### config.mk
export PLATFORM = asap7
export DESIGN_NAME = mem_arbiter_flat
export DESIGN_NICKNAME = d
export VERILOG_FILES = /design/src/rtl/mem_arbiter_if.sv /design/src/rtl/mem_arbiter.sv /design/src/flat_wrapper.sv
export SDC_FILE = /design/constraint.sdc
export NUM_CORES = 1
export LEC_CHECK = 0
export ABC_AREA = 1
export BUFFER_PORTS_ARGS = -buffer_cell BUFx3_ASAP7_75t_R
export CORE_MARGIN = 2.5
export CORE_UTILIZATION = 25
export CORNER = WC
export CTS_CLUSTER_DIAMETER = 15
export CTS_CLUSTER_SIZE = 10
export DETAILED_ROUTE_END_ITERATION = 6
export GPL_ROUTABILITY_DRIVEN = 0
export GPL_TIMING_DRIVEN = 0
export HOLD_SLACK_MARGIN = 12.0
export PLACE_DENSITY_LB_ADDON = 0.05
export SLEW_MARGIN = 20
export SYNTH_ARGS = -nofsm -noshare
export SYNTH_HDL_FRONTEND = slang
export SYNTH_SLANG_ARGS = --single-unit
### constraint.sdc
# times in ps, capacitances in fF
create_clock -name CLK -period 1115 [get_ports CLK]
set_input_delay 334.5 -clock CLK [delete_from_list [all_inputs] [get_ports CLK]]
set_output_delay 334.5 -clock CLK [all_outputs]
set_load 1 [all_outputs]
### src/rtl/mem_arbiter_if.sv
// mem_arbiter_if: pipeline-side request/hit signals and RAM-side strobes of mem_arbiter.
interface mem_arbiter_if;
    logic        iREN, dREN, dWEN, ihit, dhit, ramREN, ramWEN, ram_rdy;
    logic [31:0] iaddr, daddr, dstore, iload, dload, ramaddr, ramstore, ramload;
    modport slave (
        input  iREN, iaddr, dREN, dWEN, daddr, dstore, ramload, ram_rdy,
        output ihit, iload, dhit, dload, ramREN, ramWEN, ramaddr, ramstore
    );
    modport master (
        output iREN, iaddr, dREN, dWEN, daddr, dstore, ramload, ram_rdy,
        input  ihit, iload, dhit, dload, ramREN, ramWEN, ramaddr, ramstore
    );
endinterface

### src/rtl/mem_arbiter.sv
// mem_arbiter: arbitrates fetch and data requests onto a single-ported RAM.
// Optional fetch anti-starvation is enabled by defining MEMARB_STARVE_EN.
module mem_arbiter #(
    parameter int STARVE_MAX = 4
) (
    input logic          CLK,
    input logic          nRST,
    mem_arbiter_if.slave bus
);
    typedef enum logic [1:0] {IDLE, DACC, IACC, DONE} state_t;
    state_t      state, next_state;
    logic        op_w, is_d, keep;
    logic [31:0] addr_q, store_q;
    logic        data_req, grant_d, grant_i, in_acc, finish, still_wanted;
    assign data_req = bus.dREN | bus.dWEN;
    assign in_acc   = (state == DACC) || (state == IACC);
    assign finish   = in_acc && bus.ram_rdy;
`ifdef MEMARB_STARVE_EN
    logic [3:0] starve;
    assign grant_i = (state == IDLE) && bus.iREN && (!data_req || starve == 4'(STARVE_MAX));
    always_ff @(posedge CLK or negedge nRST)
        if (!nRST)
            starve <= '0;
        else
            starve <= grant_i ? '0 : grant_d ? (bus.iREN ? starve + 4'd1 : '0) : starve;
`else
    logic unused_starve;
    assign unused_starve = (STARVE_MAX != 0);
    assign grant_i = (state == IDLE) && bus.iREN && !data_req;
`endif
    assign grant_d = (state == IDLE) && data_req && !grant_i;
    // A result is kept only if the requester still asks for the same thing at completion.
    assign still_wanted = (state == DACC) ? ((op_w ? bus.dWEN : bus.dREN) && bus.daddr == addr_q)
                                          : (bus.iREN && bus.iaddr == addr_q);
    always_ff @(posedge CLK or negedge nRST)
        if (!nRST)
            state <= IDLE;
        else
            state <= next_state;
    always_comb begin
        next_state = state;
        next_state = (state == IDLE) ? (grant_d ? DACC : grant_i ? IACC : IDLE) :
                     (state == DONE) ? IDLE :
                     finish          ? DONE : state;
    end
    always_ff @(posedge CLK or negedge nRST)
        if (!nRST) begin
            op_w     <= 1'b0;
            is_d     <= 1'b0;
            keep     <= 1'b0;
            addr_q   <= '0;
            store_q  <= '0;
            bus.iload <= '0;
            bus.dload <= '0;
        end else begin
            if (grant_d) begin
                op_w    <= bus.dWEN;
                is_d    <= 1'b1;
                addr_q  <= bus.daddr;
                store_q <= bus.dstore;
            end else if (grant_i) begin
                op_w   <= 1'b0;
                is_d   <= 1'b0;
                addr_q <= bus.iaddr;
            end
            if (finish)
                keep <= still_wanted;
            if (finish && still_wanted && !op_w && state == DACC)
                bus.dload <= bus.ramload;
            if (finish && still_wanted && state == IACC)
                bus.iload <= bus.ramload;
        end
    always_comb begin
        bus.ramREN   = (state == IACC) || (state == DACC && !op_w);
        bus.ramWEN   = (state == DACC) && op_w;
        bus.ramaddr  = in_acc ? addr_q : '0;
        bus.ramstore = (state == DACC && op_w) ? store_q : '0;
        bus.dhit     = (state == DONE) && keep && is_d;
        bus.ihit     = (state == DONE) && keep && !is_d;
    end
endmodule

### src/flat_wrapper.sv
// flat-port wrapper written by rule: the top's interface ports become plain ports
module mem_arbiter_flat 
#(
    parameter int STARVE_MAX = 4
)
  (CLK, nRST, bus_iREN, bus_iaddr, bus_dREN, bus_dWEN, bus_daddr, bus_dstore, bus_ramload, bus_ram_rdy, bus_ihit, bus_iload, bus_dhit, bus_dload, bus_ramREN, bus_ramWEN, bus_ramaddr, bus_ramstore);
  mem_arbiter_if bus_i ();
  input logic CLK;
  input logic nRST;
  input wire logic [$bits(bus_i.iREN)-1:0] bus_iREN;
  input wire logic [$bits(bus_i.iaddr)-1:0] bus_iaddr;
  input wire logic [$bits(bus_i.dREN)-1:0] bus_dREN;
  input wire logic [$bits(bus_i.dWEN)-1:0] bus_dWEN;
  input wire logic [$bits(bus_i.daddr)-1:0] bus_daddr;
  input wire logic [$bits(bus_i.dstore)-1:0] bus_dstore;
  input wire logic [$bits(bus_i.ramload)-1:0] bus_ramload;
  input wire logic [$bits(bus_i.ram_rdy)-1:0] bus_ram_rdy;
  output wire logic [$bits(bus_i.ihit)-1:0] bus_ihit;
  output wire logic [$bits(bus_i.iload)-1:0] bus_iload;
  output wire logic [$bits(bus_i.dhit)-1:0] bus_dhit;
  output wire logic [$bits(bus_i.dload)-1:0] bus_dload;
  output wire logic [$bits(bus_i.ramREN)-1:0] bus_ramREN;
  output wire logic [$bits(bus_i.ramWEN)-1:0] bus_ramWEN;
  output wire logic [$bits(bus_i.ramaddr)-1:0] bus_ramaddr;
  output wire logic [$bits(bus_i.ramstore)-1:0] bus_ramstore;
  assign bus_i.iREN = bus_iREN;
  assign bus_i.iaddr = bus_iaddr;
  assign bus_i.dREN = bus_dREN;
  assign bus_i.dWEN = bus_dWEN;
  assign bus_i.daddr = bus_daddr;
  assign bus_i.dstore = bus_dstore;
  assign bus_i.ramload = bus_ramload;
  assign bus_i.ram_rdy = bus_ram_rdy;
  assign bus_ihit = bus_i.ihit;
  assign bus_iload = bus_i.iload;
  assign bus_dhit = bus_i.dhit;
  assign bus_dload = bus_i.dload;
  assign bus_ramREN = bus_i.ramREN;
  assign bus_ramWEN = bus_i.ramWEN;
  assign bus_ramaddr = bus_i.ramaddr;
  assign bus_ramstore = bus_i.ramstore;
  mem_arbiter #(.STARVE_MAX(STARVE_MAX)) u_core (.CLK(CLK), .nRST(nRST), .bus(bus_i));
endmodule
==> results of run 1 <==
flip-flops by register name (all words and copies together) (netlist names):
| name | cells |
|---|---|
| u_core.keep | 1 |
| u_core.bus.iload | 32 |
| u_core.state | 2 |
| u_core.bus.dload | 32 |
| u_core.store_q | 32 |
| u_core.op_w | 1 |
| u_core.addr_q | 32 |
| u_core.is_d | 1 |
area by class of cell:
cell class,count,area [µm²]
Tap cell,172,5.02
Clock inverter,9,0.816
Timing Repair Buffer,263,23.8
Multi-Input combinational cell,649,74.8
Fill cell,2744,365
Buffer,80,7.51
Sequential cell,133,50.4
Inverter,135,6.01
Clock buffer,22,6.24
Tie cell,133,5.82
per-layer routing:
metal / GRT usage [%] / vias up / part of all wire [%]
M1: - / 3829 / -
M2: 14.0 / 5631 / 38
M3: 13.1 / 423 / 45
M4: 4.12 / 185 / 9.7
M5: 3.30 / 0 / 6.7
M6: 0 / 0 / 0
M7: 0 / - / 0
report_power, final:
group	switching [mW]	total, mW	internal (mW)
Sequential	0.0183	0.149	0.131
Clock	0.0570	0.154	0.0968
Combinational	0.220	0.390	0.168
layout by cell type (no fill, tap or decap), types with 5 or more instances in the layout:
cell type,count
BUFx16f,16
TIEHIx1,133
BUFx6f,7
XOR2x2,25
INVx5,5
NAND2x2,31
OAI21x1,103
NAND3x2,20
AO21x1,56
DFFASRHQNx1,133
XNOR2x2,12
AND3x1,36
OA21x2,11
INVx1,131
NAND3x1,50
OAI22x1,5
AND2x2,40
AOI22x1,28
BUFx3,274
NAND2x1,117
NOR3x1,5
NOR2x1,95
BUFx2,50
cells by family after synthesis:
| logic type | count (synthesis) | share of synthesized area [%] |
|---|---|---|
| and+or+nand+nor | 406 | 32.9 |
| other | 1 | 0.0315 |
| xor gates and xnor gates | 37 | 4.28 |
| buffers and inverters | 215 | 9.74 |
| AOI/OAI and AO/OA | 206 | 16.7 |
| DFF | 133 | 36.3 |
synth_stat cells (2+ instances only):
| cell type | count | area [µm²] |
|---|---|---|
| AND2x2 | 40 | 3.50 |
| AND3x1 | 36 | 3.15 |
| AND4x1 | 3 | 0.306 |
| AO21x1 | 56 | 4.90 |
| AOI21x1 | 2 | 0.233 |
| AOI22x1 | 28 | 4.08 |
| BUFx12f | 4 | 1.05 |
| BUFx2 | 50 | 3.65 |
| BUFx3 | 14 | 1.22 |
| BUFx5 | 3 | 0.350 |
| BUFx6f | 7 | 1.02 |
| DFFASRHQNx1 | 133 | 50.4 |
| INVx1 | 131 | 5.73 |
| INVx2 | 2 | 0.117 |
| NAND2x1 | 117 | 10.2 |
| NAND2x2 | 31 | 4.52 |
| NAND3x1 | 50 | 8.02 |
| NAND3x2 | 20 | 5.83 |
| NOR2x1 | 95 | 8.31 |
| NOR2x2 | 3 | 0.437 |
| NOR3x1 | 5 | 0.802 |
| OA21x2 | 11 | 1.12 |
| OAI21x1 | 103 | 12.0 |
| OAI22x1 | 5 | 0.729 |
| OR2x2 | 3 | 0.262 |
| OR3x1 | 2 | 0.175 |
| XNOR2x2 | 12 | 1.92 |
| XOR2x2 | 25 | 4.01 |
final timing paths:
path | from | to
setup / recovery | u_core.state[0]$_DFFE_PN0P_ | bus_ramaddr[11]
hold / removal | u_core.bus.iload[2]$_DFFE_PN0P_ | u_core.bus.iload[2]$_DFFE_PN0P_
setup reg to reg | u_core.state[0]$_DFFE_PN0P_ | u_core.addr_q[11]$_DFFE_PN0P_
hold reg to reg | u_core.bus.iload[2]$_DFFE_PN0P_ | u_core.bus.iload[2]$_DFFE_PN0P_
max in group asynchronous | nRST | u_core.store_q[30]$_DFFE_PN0P_
min in group asynchronous | nRST | u_core.bus.iload[17]$_DFFE_PN0P_
critical path: stages, from the launching register on:
cell         delay (ps)
DFFASRHQNx1          84
BUFx3                46
INVx3                27
NOR2x2               40
NOR2x2               47
BUFx2                87
NOR2x1               43
BUFx3                38
through the flow:
step / cell area [µm²] / setup WS, ps / instances / hold slack [ps] / total power [mW]
after global routing: 180 / 215 / 1596 / 100 / 0.730
after detailed placement: 173 / 339 / 1565 / 97.4 / 0.549
final: 180 / 246 / 1596 / 97.2 / 0.693
after CTS: 180 / 230 / 1596 / 98.1 / 0.706
after global placement: 172 / 340 / 1563 / 96.6 / 0.549
after floorplan: 145 / 418 / 1130 / 99.1 / 0.440
==> results.py, run 1 <==
metrics = {
    "sta": {
        "slew_violations": 0,
        "maxSlewHeadroom_pct": 47.9,
        "finalSetupViolations": 0,
        "tightest_slew_ps": 167,
        "fin_skew_ps": 10.0,
        "fin_crit_ps": 869,
        "hold_viol": 0,
        "fmax_mhz": 1150,
        "finalSetupTns_ps": 0,
        "finalCritPeriodShare_pct": 77.9,
        "rsz0062_at_grt": "no",
    },
    "power_and_ir_drop": {
        "p_leak_nw": 2060,
        "powerDensity_nw_per_um2": 3840,
        "max-vdd-ir-drop_mv": 0.901,
    },
    "synth": {
        "synthArstFlopShare_pct": 100,
        "synth_cell_type_count": 35,
        "ys.flop_type": "DFFASRHQNx1",
        "yosysSeqAreaShare_pct": 36.3,
        "ys_seq_elements": 133,
        "synth_area_um2": 139,
        "avgSynthCellArea_um2": 0.139,
        "synthCells": 998,
        "ys_warn_count": 1,
    },
    "global_route": {
        "gr-total-overflow": 0,
        "grt_pass1_vias": 9530,
        "grt_util_all_layers_pct": 7.00,
        "grt_max_degree": 51,
        "grt_pass1_wl_um": 6680,
    },
    "clocking": {
        "post_cts_resize_count": 0,
        "holdBufCountCts": 0,
        "htreeDepth": 4,
        "cts_setup_buffers": 0,
        "clk_path_buf_depth": 2,
        "ctsRootBufferMaster": "BUFx8",
        "clock_latency_ps": 119,
        "cts_inserted_buffers": 17,
        "cts.sinks": 133,
        "cts.clk_slew.worst_paths_ps": 18,
        "cts_tree": "done",
    },
    "route": {
        "drt_iter0_markers": 180,
        "drc": 0,
        "wl_m3_um": 2120,
        "vias": 10100,
        "wl_m4_um": 455,
        "via_per_inst": 6.31,
        "drtPass1Iterations": 4,
        "ant_nets": 0,
        "wl_m2_um": 1800,
        "drt-wirelength-per-cell_um": 2.94,
        "drt_wl_total_um": 4700,
    },
    "die": {
        "die_h_um": 28.6,
        "num_rows": 86,
        "start_util_pct": 25.4,
        "die_x_um": 28.6,
        "die_area_um2": 816,
        "io_pins": 266,
        "core_area_um2": 545,
    },
    "worst_hold_path": {
        "hp-class": "reg2reg",
        "whs_path_depth": 3,
    },
    "run": {
        "maxCapViolCount": 0,
    },
    "worst_setup_path": {
        "r2r_cells": 8,
        "start_kind": "flop",
        "critical_path_class": "reg2out",
        "crit_fanout": 10,
        "end_kind": "output port",
        "cp.required_ps": 781,
        "r2r_slack_ps": 563,
        "cp.arrival_ps": 535,
    },
    "layout": {
        "layout-drive-gt1-share_pct": 36.7,
        "syn_to_final_growth_pct": 30.0,
        "fin_nets": 1546,
        "fin_util_pct": 33.1,
        "antennaDiodeCount": 0,
    },
    "placed_design": {
        "io_buffers": 261,
        "hpwl_um": 3750,
    },
    "run_status": {
        "status": "completed",
    },
}
Note: power is estimated with default switching activity, not from simulation.
==> run 2, diff against run 1 <==
==> constraint.sdc (replaced) <==
# times in ps, capacitances in fF
create_clock -name CLK -period 770 [get_ports CLK]
set_input_delay 231 -clock CLK [delete_from_list [all_inputs] [get_ports CLK]]
set_output_delay 231 -clock CLK [all_outputs]
set_load 1 [all_outputs]
==> results.py, run 2 (synthesized netlist as in run 1, its figures left out) <==
metrics = {
    "clocking": {
        "cts_tree": "done",
        "cts.sinks": 133,
        "ctsRootBufferMaster": "BUFx8",
        "cts_setup_buffers": 0,
        "cts.clk_slew.worst_paths_ps": 18,
        "clock_latency_ps": 119,
        "holdBufCountCts": 0,
        "cts_inserted_buffers": 17,
        "clk_path_buf_depth": 2,
        "htreeDepth": 4,
    },
    "placed_design": {
        "io_buffers": 261,
        "placed_area_um2": 173,
        "hpwl_um": 3750,
        "place_inst": 1565,
        "post-place-ws_ps": 97.4,
    },
    "sta": {
        "finalSetupTns_ps": 0,
        "fin_skew_ps": 10.0,
        "setup_slack_ps": 27.0,
        "rsz0062_at_grt": "yes",
        "tightest_slew_ps": 167,
        "maxSlewHeadroom_pct": 47.9,
        "finalCritPeriodShare_pct": 96.5,
        "hold_viol": 0,
        "fmax_mhz": 1350,
        "finalSetupViolations": 0,
        "slew_violations": 0,
        "fin_crit_ps": 743,
    },
    "die": {
        "die_x_um": 28.6,
        "io_pins": 266,
        "start_util_pct": 25.4,
        "die_h_um": 28.6,
        "num_rows": 86,
        "core_area_um2": 545,
        "die_area_um2": 816,
    },
    "route": {
        "drt_wl_total_um": 4700,
        "drt_iter0_markers": 178,
        "drtPass1Iterations": 4,
        "drt-wirelength-per-cell_um": 2.94,
        "ant_nets": 0,
        "vias": 10100,
        "via_per_inst": 6.30,
        "drc": 0,
    },
    "worst_hold_path": {
        "hp-class": "reg2reg",
        "whs_path_depth": 3,
    },
    "worst_setup_path": {
        "end_kind": "output port",
        "crit_path_frequent_cell": "BUFx3",
        "crit_path_top_delay_cell": "DFFASRHQNx1",
        "cp.required_ps": 539,
        "start_kind": "flop",
        "crit_fanout": 10,
        "r2r_cells": 8,
        "worstPathCellList": "BUFx3, INVx3, NOR2x2, NOR2x2, BUFx3, NOR2x1, BUFx3",
        "cp_top_family": "buffers and inverters",
        "cp.arrival_ps": 512,
        "cp_num_buf_inv": 4,
        "cpPeakStageDelay_ps": 84,
        "crit_cells": 7,
        "critical_path_class": "reg2out",
        "r2r_slack_ps": 216,
    },
    "run_status": {
        "status": "completed",
    },
    "layout": {
        "finalNonFillerCells": 1596,
        "syn_to_final_growth_pct": 30.1,
        "antennaDiodeCount": 0,
        "final_common_cell": "BUFx3",
        "fin_nets": 1546,
        "fin_area_um2": 180,
        "layout-drive-gt1-share_pct": 36.7,
        "layout_common_cells": "BUFx3 (277), DFFASRHQNx1 (133), TIEHIx1 (133)",
    },
    "power_and_ir_drop": {
        "p_leak_nw": 2060,
        "power.total_mw": 1.00,
        "max-vdd-ir-drop_mv": 1.30,
        "powerDensity_nw_per_um2": 5560,
    },
    "global_route": {
        "grt_pass1_vias": 9530,
        "gr-total-overflow": 0,
        "grt_util_all_layers_pct": 7.00,
        "grt_pass1_wl_um": 6680,
        "grt_max_degree": 51,
    },
    "run": {
        "maxCapViolCount": 0,
    },
}
[run 2: what timing repair did]
| item | in CTS | in global routing |
|---|---|---|
| endpoints found under the hold margin | 0 | 0 |
| gates resized for setup | 3 | 0 |
| gates cloned | 0 | 0 |
| setup endpoints to repair | 10 | 2 |
[run 2: final cells by class]
class / instances / area (µm²)
inverter: 135 / 6.01
buffer: 80 / 7.55
timing repair buffer: 263 / 23.8
tie: 133 / 5.82
fill: 2743 / 365
tap: 172 / 5.02
multi-input combinational: 649 / 74.8
sequential: 133 / 50.4
clock buffer: 22 / 6.24
clock inverter: 9 / 0.816
[run 2: worst paths after layout]
check	startpoint	end
hold / removal	u_core.bus.iload[2]$_DFFE_PN0P_	u_core.bus.iload[2]$_DFFE_PN0P_
setup / recovery	u_core.state[0]$_DFFE_PN0P_	bus_ramaddr[11]
min in group asynchronous	nRST	u_core.bus.iload[17]$_DFFE_PN0P_
setup reg to reg	u_core.state[0]$_DFFE_PN0P_	u_core.addr_q[8]$_DFFE_PN0P_
max in group asynchronous	nRST	u_core.store_q[30]$_DFFE_PN0P_
hold reg to reg	u_core.bus.iload[2]$_DFFE_PN0P_	u_core.bus.iload[2]$_DFFE_PN0P_
[run 2: where the power goes]
| part | switching (mW) | internal, mW |
|---|---|---|
| Clock | 0.0826 | 0.140 |
| Combinational | 0.319 | 0.244 |
| Sequential | 0.0266 | 0.189 |
| Total | 0.428 | 0.573 |
[run 2: worst reg2reg max path: stages (launching register included)]
cell and delay (ps):
DFFASRHQNx1 79, BUFx3 43, INVx3 27, OR3x1 48, BUFx2 45, AND2x2 57
BUFx2 67, INVx1 90, OA21x2 63
[run 2: metrics by stage]
step	utilization (%)	hold slack, ps
global route	33.1	92.3
finish	33.1	97.2
floorplan	-	99.1
detailed placement	31.8	97.4
CTS	33.1	98.1
global placement	31.6	96.6
[run 2: routing by layer]
| metal | GRT usage, % | routed length [µm] |
|---|---|---|
| M7 | 0 | 0 |
| M6 | 0 | 0 |
| M5 | 3.30 | 317 |
| M4 | 4.12 | 455 |
| M3 | 13.1 | 2120 |
| M2 | 14.0 | 1800 |
